<file path="src/rtl/sm83_bus_monitor.sv">
`timescale 1ns/1ps
// sm83_bus_monitor: passive SM83 bus observer that logs every read/write access into a show-ahead record FIFO.
// Define SM83_BUSMON_TIMESTAMP_EN to stamp each record with a 16-bit cycle count and expose it on rec_ts.
module sm83_bus_monitor #(
  parameter int DEPTH_LOG2 = 4
) (
  input  logic                CLK,
  input  logic                nRESET,
  input  logic                MREQ,
  input  logic                RD,
  input  logic                WR,
  input  logic [15:0]         A,
  input  logic [7:0]          D,
  output logic                rec_valid,
  input  logic                rec_ready,
  output logic [15:0]         rec_addr,
  output logic [7:0]          rec_data,
  output logic                rec_we,
`ifdef SM83_BUSMON_TIMESTAMP_EN
  output logic [15:0]         rec_ts,
`endif
  output logic [DEPTH_LOG2:0] level,
  output logic                overflow,
  input  logic                clr_ovf,
  output logic [15:0]         txn_count
);
  localparam int DEPTH = 1 << DEPTH_LOG2;
  localparam logic [DEPTH_LOG2:0]   LVL_ONE  = (DEPTH_LOG2+1)'(1);
  localparam logic [DEPTH_LOG2:0]   LVL_FULL = (DEPTH_LOG2+1)'(DEPTH);
  localparam logic [DEPTH_LOG2-1:0] PTR_ONE  = DEPTH_LOG2'(1);
`ifdef SM83_BUSMON_TIMESTAMP_EN
  localparam int REC_W = 41;
`else
  localparam int REC_W = 25;
`endif

  typedef enum logic [1:0] {IDLE, RD_ACT, WR_ACT} state_t;
  state_t state, next_state;

  logic                  s_mreq, s_rd, s_wr;
  logic [15:0]           s_a;
  logic [7:0]            s_d;
  logic                  rdq, wrq;
  logic                  close_rec, open_rec, cur_we;
  logic [15:0]           cur_addr;
  logic [7:0]            cur_data;
  logic [REC_W-1:0]      push_rec, head;
  logic [REC_W-1:0]      mem [DEPTH];
  logic [DEPTH_LOG2-1:0] rd_ptr, wr_ptr, rd_nxt;
  logic                  pop_fire, push_ok, drop;

  // Input stage: raw bus sampled every edge; nothing downstream looks at the raw pins
  always_ff @(posedge CLK or negedge nRESET) begin
    if (!nRESET) begin
      s_mreq <= 1'b0;
      s_rd   <= 1'b0;
      s_wr   <= 1'b0;
      s_a    <= '0;
      s_d    <= '0;
    end else begin
      s_mreq <= MREQ;
      s_rd   <= RD;
      s_wr   <= WR;
      s_a    <= A;
      s_d    <= D;
    end
  end

  assign rdq = s_mreq & s_rd & ~s_wr;
  assign wrq = s_mreq & s_wr;

  always_ff @(posedge CLK or negedge nRESET) begin
    if (!nRESET) state <= IDLE;
    else         state <= next_state;
  end

  // rdq and wrq are exclusive, so the decoded access alone picks the next state
  always_comb begin
    next_state = IDLE;
    if (wrq)      next_state = WR_ACT;
    else if (rdq) next_state = RD_ACT;
  end

  always_comb begin
    close_rec = 1'b0;
    open_rec  = 1'b0;
    if (state == IDLE) begin
      open_rec = (next_state != IDLE);
    end else begin
      close_rec = (next_state != state) || (s_a != cur_addr);
      open_rec  = (next_state != IDLE) && close_rec;
    end
  end

  assign cur_we = (state == WR_ACT);

  // Transaction stage: open record tracks the last active data beat
  always_ff @(posedge CLK) begin
    if (open_rec)           cur_addr <= s_a;
    if (next_state != IDLE) cur_data <= s_d;
  end

`ifdef SM83_BUSMON_TIMESTAMP_EN
  logic [15:0] ts_cnt, cur_ts;

  always_ff @(posedge CLK or negedge nRESET) begin
    if (!nRESET) ts_cnt <= '0;
    else         ts_cnt <= ts_cnt + 16'd1;
  end

  always_ff @(posedge CLK) begin
    if (open_rec) cur_ts <= ts_cnt;
  end

  assign push_rec = {cur_ts, cur_addr, cur_data, cur_we};
  assign rec_ts   = head[40:25];
`else
  assign push_rec = {cur_addr, cur_data, cur_we};
`endif

  assign rec_addr = head[24:9];
  assign rec_data = head[8:1];
  assign rec_we   = head[0];

  // FIFO stage: head register mirrors mem[rd_ptr] and holds its value once drained
  assign rec_valid = (level != '0);
  assign pop_fire  = rec_valid & rec_ready;
  assign push_ok   = close_rec & ((level != LVL_FULL) | pop_fire);
  assign drop      = close_rec & ~push_ok;
  assign rd_nxt    = rd_ptr + PTR_ONE;

  always_ff @(posedge CLK) begin
    if (push_ok) mem[wr_ptr] <= push_rec;
  end

  always_ff @(posedge CLK or negedge nRESET) begin
    if (!nRESET) begin
      rd_ptr    <= '0;
      wr_ptr    <= '0;
      level     <= '0;
      head      <= '0;
      overflow  <= 1'b0;
      txn_count <= '0;
    end else begin
      if (push_ok) wr_ptr <= wr_ptr + PTR_ONE;
      if (pop_fire) begin
        rd_ptr <= rd_nxt;
        if (level > LVL_ONE) head <= mem[rd_nxt];
        else if (push_ok)    head <= push_rec;
      end else if (push_ok && !rec_valid) begin
        head <= push_rec;
      end
      case ({push_ok, pop_fire})
        2'b10:   level <= level + LVL_ONE;
        2'b01:   level <= level - LVL_ONE;
        default: level <= level;
      endcase
      if (drop)         overflow <= 1'b1;
      else if (clr_ovf) overflow <= 1'b0;
      if (close_rec) txn_count <= txn_count + 16'd1;
    end
  end

endmodule

</file>
<file path="config.mk">
export PLATFORM = ihp-sg13g2
export DESIGN_NAME = sm83_bus_monitor
export DESIGN_NICKNAME = d
export VERILOG_FILES = /design/src/rtl/sm83_bus_monitor.sv
export SDC_FILE = /design/constraint.sdc
export NUM_CORES = 1
export LEC_CHECK = 0
export BUFFER_PORTS_ARGS = -buffer_cell sg13g2_buf_2
export CAP_MARGIN = 10
export CELL_PAD_IN_SITES_DETAIL_PLACEMENT = 0
export CELL_PAD_IN_SITES_GLOBAL_PLACEMENT = 1
export CORE_ASPECT_RATIO = 1.5
export CORE_MARGIN = 20
export CORE_UTILIZATION = 41
export DETAILED_ROUTE_END_ITERATION = 8
export GPL_ROUTABILITY_DRIVEN = 0
export PLACE_DENSITY = 0.7
export SLEW_MARGIN = 20
export SYNTH_ARGS = -nofsm -noshare
export SYNTH_HDL_FRONTEND = slang
export SYNTH_SLANG_ARGS = --single-unit
</file>
<file path="constraint.sdc">
create_clock -name CLK -period 3.4 [get_ports CLK]
set_input_delay 0.17 -clock CLK [delete_from_list [all_inputs] [get_ports CLK]]
set_output_delay 0.17 -clock CLK [all_outputs]
set_load 0.02 [all_outputs]
</file>
==> results of run 1 <==
-- per-stage QoR --
step	std cells	utilization, %	power (mW)
5_1_grt	2176	48.4	23.4
3_3_place_gp	2066	44.3	17.3
4_1_cts	2176	48.4	22.7
6_report	2176	48.4	22.5
2_1_floorplan	1974	-	16.1
3_5_place_dp	2066	44.3	17.4
-- flip-flops by register name, summed over array words and instances, names as in the netlist, 5 cells and up --
| register | flops |
|---|---|
| cur_data | 8 |
| cur_addr | 16 |
| s_d | 8 |
| txn_count | 16 |
| s_a | 16 |
| level | 5 |
| head | 25 |
| mem | 400 |
-- report_power, final --
part | internal [mW] | switching [mW] | total, mW
registers | 11.2 | 0.848 | 12.0
clock network | 3.46 | 1.77 | 5.24
logic | 3.14 | 2.09 | 5.23
total | 17.8 | 4.71 | 22.5
-- layout by cell type, fill, tap and decap left out, types with 3 or more instances in the layout --
master         instances
a21o_1                 4
a221oi_1              28
a22oi_1               26
and2_1                 5
buf_1                179
buf_16                81
buf_2                 90
dfrbpq_1             508
dlygate4sd3_1         28
inv_1                 30
mux2_1               460
mux4_1               100
nand2_1               62
nand3_1               21
nand4_1               16
nor2_1                14
nor2b_1                7
nor4_1                 3
o21ai_1               26
tiehi                424
xnor2_1               31
xor2_1                12
-- worst register-to-register path, stage by stage, from the launching register on --
cell and delay, ns:
dfrbpq_1 0.27, xor2_1 0.23, nor4_2 0.07, and4_2 0.13
a21oi_2 0.18, buf_1 0.19, buf_1 0.18, nand4_1 0.47
buf_1 0.26, buf_2 0.20, mux2_1 0.16
-- kinds of logic after synthesis --
kind of cell | after synthesis
buffers and inverters | 208
xor gates and xnor gates | 43
DFF | 508
AOI/OAI and AO/OA | 87
and+or+nand+nor | 144
muxes | 560
other | 1
-- layer usage --
layer   up-vias  share of wire [%]  global-route usage, %
Metal5        -                  0                      0
Metal4        0                1.1                      0
Metal3       96                 45                   12.0
Metal2     6099                 54                   18.5
Metal1     6967                  -                      -
-- worst paths after layout --
path                                  to  slack, ns
max                           mem[7][15]       0.93
max reg2reg                   mem[7][15]       0.93
max in group asynchronous         s_d[4]       2.43
min                        txn_count[15]       0.12
min reg2reg                txn_count[15]       0.28
min in group CLK                level[0]       0.15
-- cell type report --
| class | count | area share, % |
|---|---|---|
| flip-flops and latches | 508 | 50.3 |
| clock buffers | 81 | 7.43 |
| multi-input cells | 834 | 30.4 |
| tie cells | 424 | 6.22 |
| clock inverters | 1 | 0.0220 |
| repair buffers | 298 | 5.23 |
| inverters | 30 | 0.330 |
==> results.md, run 1 <==
* Final hold violation count at 0
* CTS H-Tree Depth at 4
* Clock-pin slew on the worst setup and hold paths at approximately 0.02 ns
* Max IR drop VDD at 4.96 mV
* Yosys warns at 1
* N_taps at 0
* XOR/XNOR share of the synthesized area at under 10%
* Hpwl dp at 55600 um
* Synth Register Bits at 508
* Hold Crit Class: in -> async
* Iteration-0 DRC Markers at about 570
* Crit-path cells: xor2_1 > nor4_2 > and4_2 > a21oi_2 > buf_1 > buf_1 > nand4_1 > buf_1 > buf_2 > mux2_1
* Largest net degree at the start of global routing at 17
* GRT Overall Usage at under 10%
* Worst path depth at 10
* Top post-synthesis cells by count: dfrbpq_1, mux2_1, mux4_1, buf_1, nand2_1
* Clk Latency, worst-skew pair at around 0.32 ns
* Post-synth top area share at 58.5%
* Mux cell area share after synthesis at 28.6%
* Worst setup path start: cur_addr[3]
* Violated checks: fanout limit
* Mapped Avg Cell Area at 27.4 sq um
* Die H at 434 um
* Main synth FF type: dfrbpq_1
* Metal3 WL at 33600 um
* Post-synthesis instance total at 1551
* Final cycle utilization of the critical path at around 73%
* Worst stage delay on the critical path at 0.47 ns
* Leakage at 3650 nW
* Share of the yosys chip area belonging to registers at between 50% and 60%
* Area of the multi-input gates at 15100 sq um
* Setup ws final at 0.928 ns
* Worst Hold Slack at 0.115 ns
* Register Area at ~25000 sq um
* Core ar. at about 100000 sq um
* Share of cells above drive strength 1 at 8.23%
* # diodes at 0
* WL Metal4 at 807 um
* Worst slew pin tran at 0.843 ns
* Initial antenna violation count at 0
* Final Instance Area at 49500 sq um
* Startpoint class of the critical path: register
* First-pass GRT wire length at 113000 um
* Vias in the first global route at around 15000
* Die area at 132000 sq um
* Compound-Gate Fraction of Synth Area at 2.38%
* TNS Setup at 0 ns
* Worst R2R Path Depth at 10
* Mapped Area at 42500 sq um
* Cell family with most CP delay: buffers and inverters
* Starting Density at 41.6%
* I/O pins at 79
* Status: complete, but fails checks
* Max-fanout violation count at 1
* Most frequent CP cell: buf_1
* Clk buf depth at 3
* Netlist cell types at 37
* Critical Path Sink Type: register
* Simple-gate share of the synthesized area at 2.97%
* Fin crit period at 2.47 ns
* Fill cell count at about 5500
* Max-slew violations at 0
* Via-to-Cell Ratio at 6.05
* Buf+Inv Stages, Crit Path at 4
* Nets@finish at 2208
* PortBufs at 78
* Count leader, synth: dfrbpq_1
* Synth area leaders: dfrbpq_1, mux2_1, mux4_1, buf_8, buf_1
* Synthesis-to-finish area growth at 16.3%
* Kind of critical path: reg -> reg
* Reg2Reg Launch Point: cur_addr[3]
* DRT Pass-1 Iters at 4
* Pre-CTS WS at 0.919 ns
* # DRC at 0
* Power Dens Cells at approximately 460 nW/um^2
* Worst Path Max Fanout at 8
* Post-CTS setup buffers at 0
* Final setup vio count at 0
* Highest clock rate at 405 MHz
* CTS Hold Buffers Added at 28
* Num CTS Buffers at 81
* # Max-Cap Violations at 0
* DR vias at between 10000 and 15000
* Slowest CP cell: nand4_1
* Grt ovf at 0
* Number of core rows at 103
* Required @ worst endpoint at between 3 and 4 ns
* Placed cell areas at between 40000 and 50000 sq um
* WL/cell at 34.5 um
* Clock sinks at around 510
* Die W at slightly above 300 um
* CTS resizes at 0
* Worst slew margin at 66.4%
* Unrepaired setup endpoints after global routing: false
* Crit path DAT at 2.66 ns
* Total wire length at 75000 um
* CTS tree: built
* Setup Skew at 0.0118 ns
* Clock root buffer master: buf_16
* Area leader, netlist: dfrbpq_1
* Post-route ant nets at 0
* Metal2 WL at 40600 um
* Main combinational cell family by area after synthesis: multiplexers
(Power assumes the default switching activity.)
==> run 2, diff against run 1 <==
- PLACE_DENSITY: 0.7 -> 0.73
- clock period: 3.4 -> 2.1 ns (I/O delays scaled with it)
==> results.md, run 2 (same netlist as run 1, synthesis figures left out) <==
* Highest clock rate at 520 MHz (was 405 MHz)
* Status: complete, but fails checks (unchanged)
* Via-to-Cell Ratio at 6.08 (was 6.05)
* Post-route ant nets at 0 (unchanged)
* Fin crit period at 1.92 ns (was 2.47 ns)
* CTS resizes at 0 (unchanged)
* PortBufs at 78 (unchanged)
* Clock sinks at 508 (unchanged)
* Die area at 132000 sq um (unchanged)
* Placed cell areas at 45900 sq um (was 45300 sq um)
* Setup Skew at 0.0116 ns (was 0.0118 ns)
* Violated checks: fanout limit (unchanged)
* Leakage at 3640 nW (was 3650 nW)
* Worst Path Max Fanout at 8 (unchanged)
* Setup crit end: mem[13][2] (was mem[7][15])
* Final Instance Area at 50100 sq um (was 49500 sq um)
* Clk buf depth at 3 (unchanged)
* Synthesis-to-finish area growth at 17.7% (was 16.3%)
* Core ar. at 102000 sq um (unchanged)
* Cell family with most CP delay: simple AND/OR/NAND/NOR gates (was buffers and inverters)
* DR vias at 13400 (was 13200)
* Max IR drop VDD at 19.9 mV (was 4.96 mV)
* Max-fanout violation count at 1 (unchanged)
* Worst slew margin at 77.0% (was 66.4%)
* Worst stage delay on the critical path at 0.53 ns (was 0.47 ns)
* Die H at 434 um (unchanged)
* Largest register FFs at 400 (unchanged)
* Largest Register: mem (unchanged)
* Reg2Reg Launch Point: s_mreq (was cur_addr[3])
* Worst slew pin tran at 0.577 ns (was 0.843 ns)
* TNS Setup at 0 ns (unchanged)
* Most frequent cells in the layout: dfrbpq_1, mux2_1, tiehi, buf_1, buf_2 (was dfrbpq_1, mux2_1, tiehi, buf_1, mux4_1)
* First-pass GRT wire length at 115000 um (was 113000 um)
* Kind of critical path: reg -> reg (unchanged)
* # Max-Cap Violations at 0 (unchanged)
* Starting Density at 41.6% (unchanged)
* Die W at 303 um (unchanged)
* CTS tree: built (unchanged)
* R2R setup slack at 0.18 ns (was 0.93 ns)
* Nets@finish at 2238 (was 2208)
* CTS H-Tree Depth at 4 (unchanged)
* Num CTS Buffers at 81 (unchanged)
* Initial antenna violation count at 0 (unchanged)
* Buf+Inv Stages, Crit Path at 1 (was 4)
* Startpoint class of the critical path: register (unchanged)
* Biggest regs: mem: 400 flops, head: 25 flops (unchanged)
* Vias in the first global route at 14800 (was 14600)
* Hpwl dp at 56400 um (was 55600 um)
* Number of core rows at 103 (unchanged)
* Commonest non-fill, non-tap cell in the layout: dfrbpq_1 (unchanged)
* Clock-pin slew on the worst setup and hold paths at 0.02 ns (about the same)
* Slowest CP cell: nand3_1 (was nand4_1)
* I/O pins at 79 (unchanged)
* Worst R2R Path Depth at 7 (was 10)
* # diodes at 0 (unchanged)
* R2r endpoint: mem[13][2] (was mem[7][15])
* WL/cell at 34.2 um (was 34.5 um)
* Final setup vio count at 0 (unchanged)
* Iteration-0 DRC Markers at 551 (was 572)
* Largest net degree at the start of global routing at 17 (unchanged)
* Final cycle utilization of the critical path at 91.6% (was 72.7%)
* Grt ovf at 0 (unchanged)
* Critical Path Sink Type: register (unchanged)
* Clk Latency, worst-skew pair at 0.32 ns (about the same)
* Final hold violation count at 0 (unchanged)
* Unrepaired setup endpoints after global routing: false (unchanged)
* Hold Crit Class: in -> reg (was in -> async)
* N_taps at 0 (unchanged)
* DRT Pass-1 Iters at 4 (unchanged)
* Worst path depth at 7 (was 10)
* Required @ worst endpoint at 2.29 ns (was 3.59 ns)
* Power Dens Cells at 733 nW/um^2 (was 455 nW/um^2)
* # DRC at 0 (unchanged)
* Crit-path cells: nand3b_1 > xor2_1 > and4_2 > a21oi_2 > nand3_1 > buf_2 > mux2_1 (was xor2_1 > nor4_2 > and4_2 > a21oi_2 > buf_1 > buf_1 > nand4_1 > buf_1 > buf_2 > mux2_1)
* Share of cells above drive strength 1 at 11.0% (was 8.23%)
* Total wire length at 75500 um (was 75000 um)
* Crit path DAT at 2.12 ns (was 2.66 ns)
* Worst setup path start: s_mreq (was cur_addr[3])
* Clock root buffer master: buf_16 (unchanged)
* GRT Overall Usage at 7.51% (was 7.45%)
* Max-slew violations at 0 (unchanged)
run 2: cell count changes in the layout (fill, tap and decap cells not counted), sizes merged:
| cell | before | now |
|---|---|---|
| dlygate4sd3 | 28 | 29 |
| buf | 351 | 380 |
run 2: repair_timing:
item	in CTS	in global routing
setup buffers	0	4
endpoints found under the setup margin	0	32
hold buffers	29	0
endpoints found under the hold margin	31	0
run 2: where the power goes:
| part | total [mW] | switching (mW) | internal [mW] |
|---|---|---|---|
| clock | 8.48 | 2.87 | 5.61 |
| sequential | 19.5 | 1.41 | 18.1 |
| combinational | 8.65 | 3.44 | 5.21 |
run 2: layout make-up:
cell class | count | area (sq um)
fillers | 5381 | 52200
inverters | 30 | 163
flip-flops and latches | 508 | 24900
tie cells | 424 | 3080
clock inverters | 1 | 10.9
repair buffers | 328 | 3200
clock buffers | 81 | 3670
multi-input cells | 834 | 15100
run 2: worst register-to-register path: cells and delay by family, from the launching register on:
family,cells,stage delay [ns]
buffers and inverters,1,0.26
DFF,1,0.23
muxes,1,0.16
and+or+nand+nor,3,0.83
AOI/OAI and AO/OA,1,0.19
xor gates and xnor gates,1,0.13
run 2: metrics by stage:
step	std cells	total power [mW]	hold WS, ns	utilization, %	worst slack (ns)
after floorplan	1974	26.0	0.137	-	0.615
after detailed placement	2091	28.3	0.196	44.9	0.107
after global placement	2091	28.1	0.196	44.9	0.0995
final	2206	36.7	0.0624	49.0	0.176
after CTS	2202	36.9	0.00819	48.9	0.0597
after global routing	2206	38.1	0.0125	49.0	0.00629
run 2: layer usage:
layer	vias to the layer above	wire [um]	GRT usage [%]
Metal5	-	0	0
Metal3	97	32000	11.4
Metal2	6299	42900	19.4
Metal4	0	639	0.0775
Metal1	7025	-	-
run 2: worst min path at each step:
stage | startpoint | to | slack [ns] | depth (start not counted)
2_1_floorplan | A[0] | s_a[0] | 0.14 | 0
3_3_place_gp | D[6] | s_d[6] | 0.20 | 1
3_5_place_dp | D[7] | s_d[7] | 0.20 | 1
4_1_cts | rec_ready | level[0] | 0.008 | 3
5_1_grt | rec_ready | level[0] | 0.01 | 3
6_report | rec_ready | level[0] | 0.06 | 3
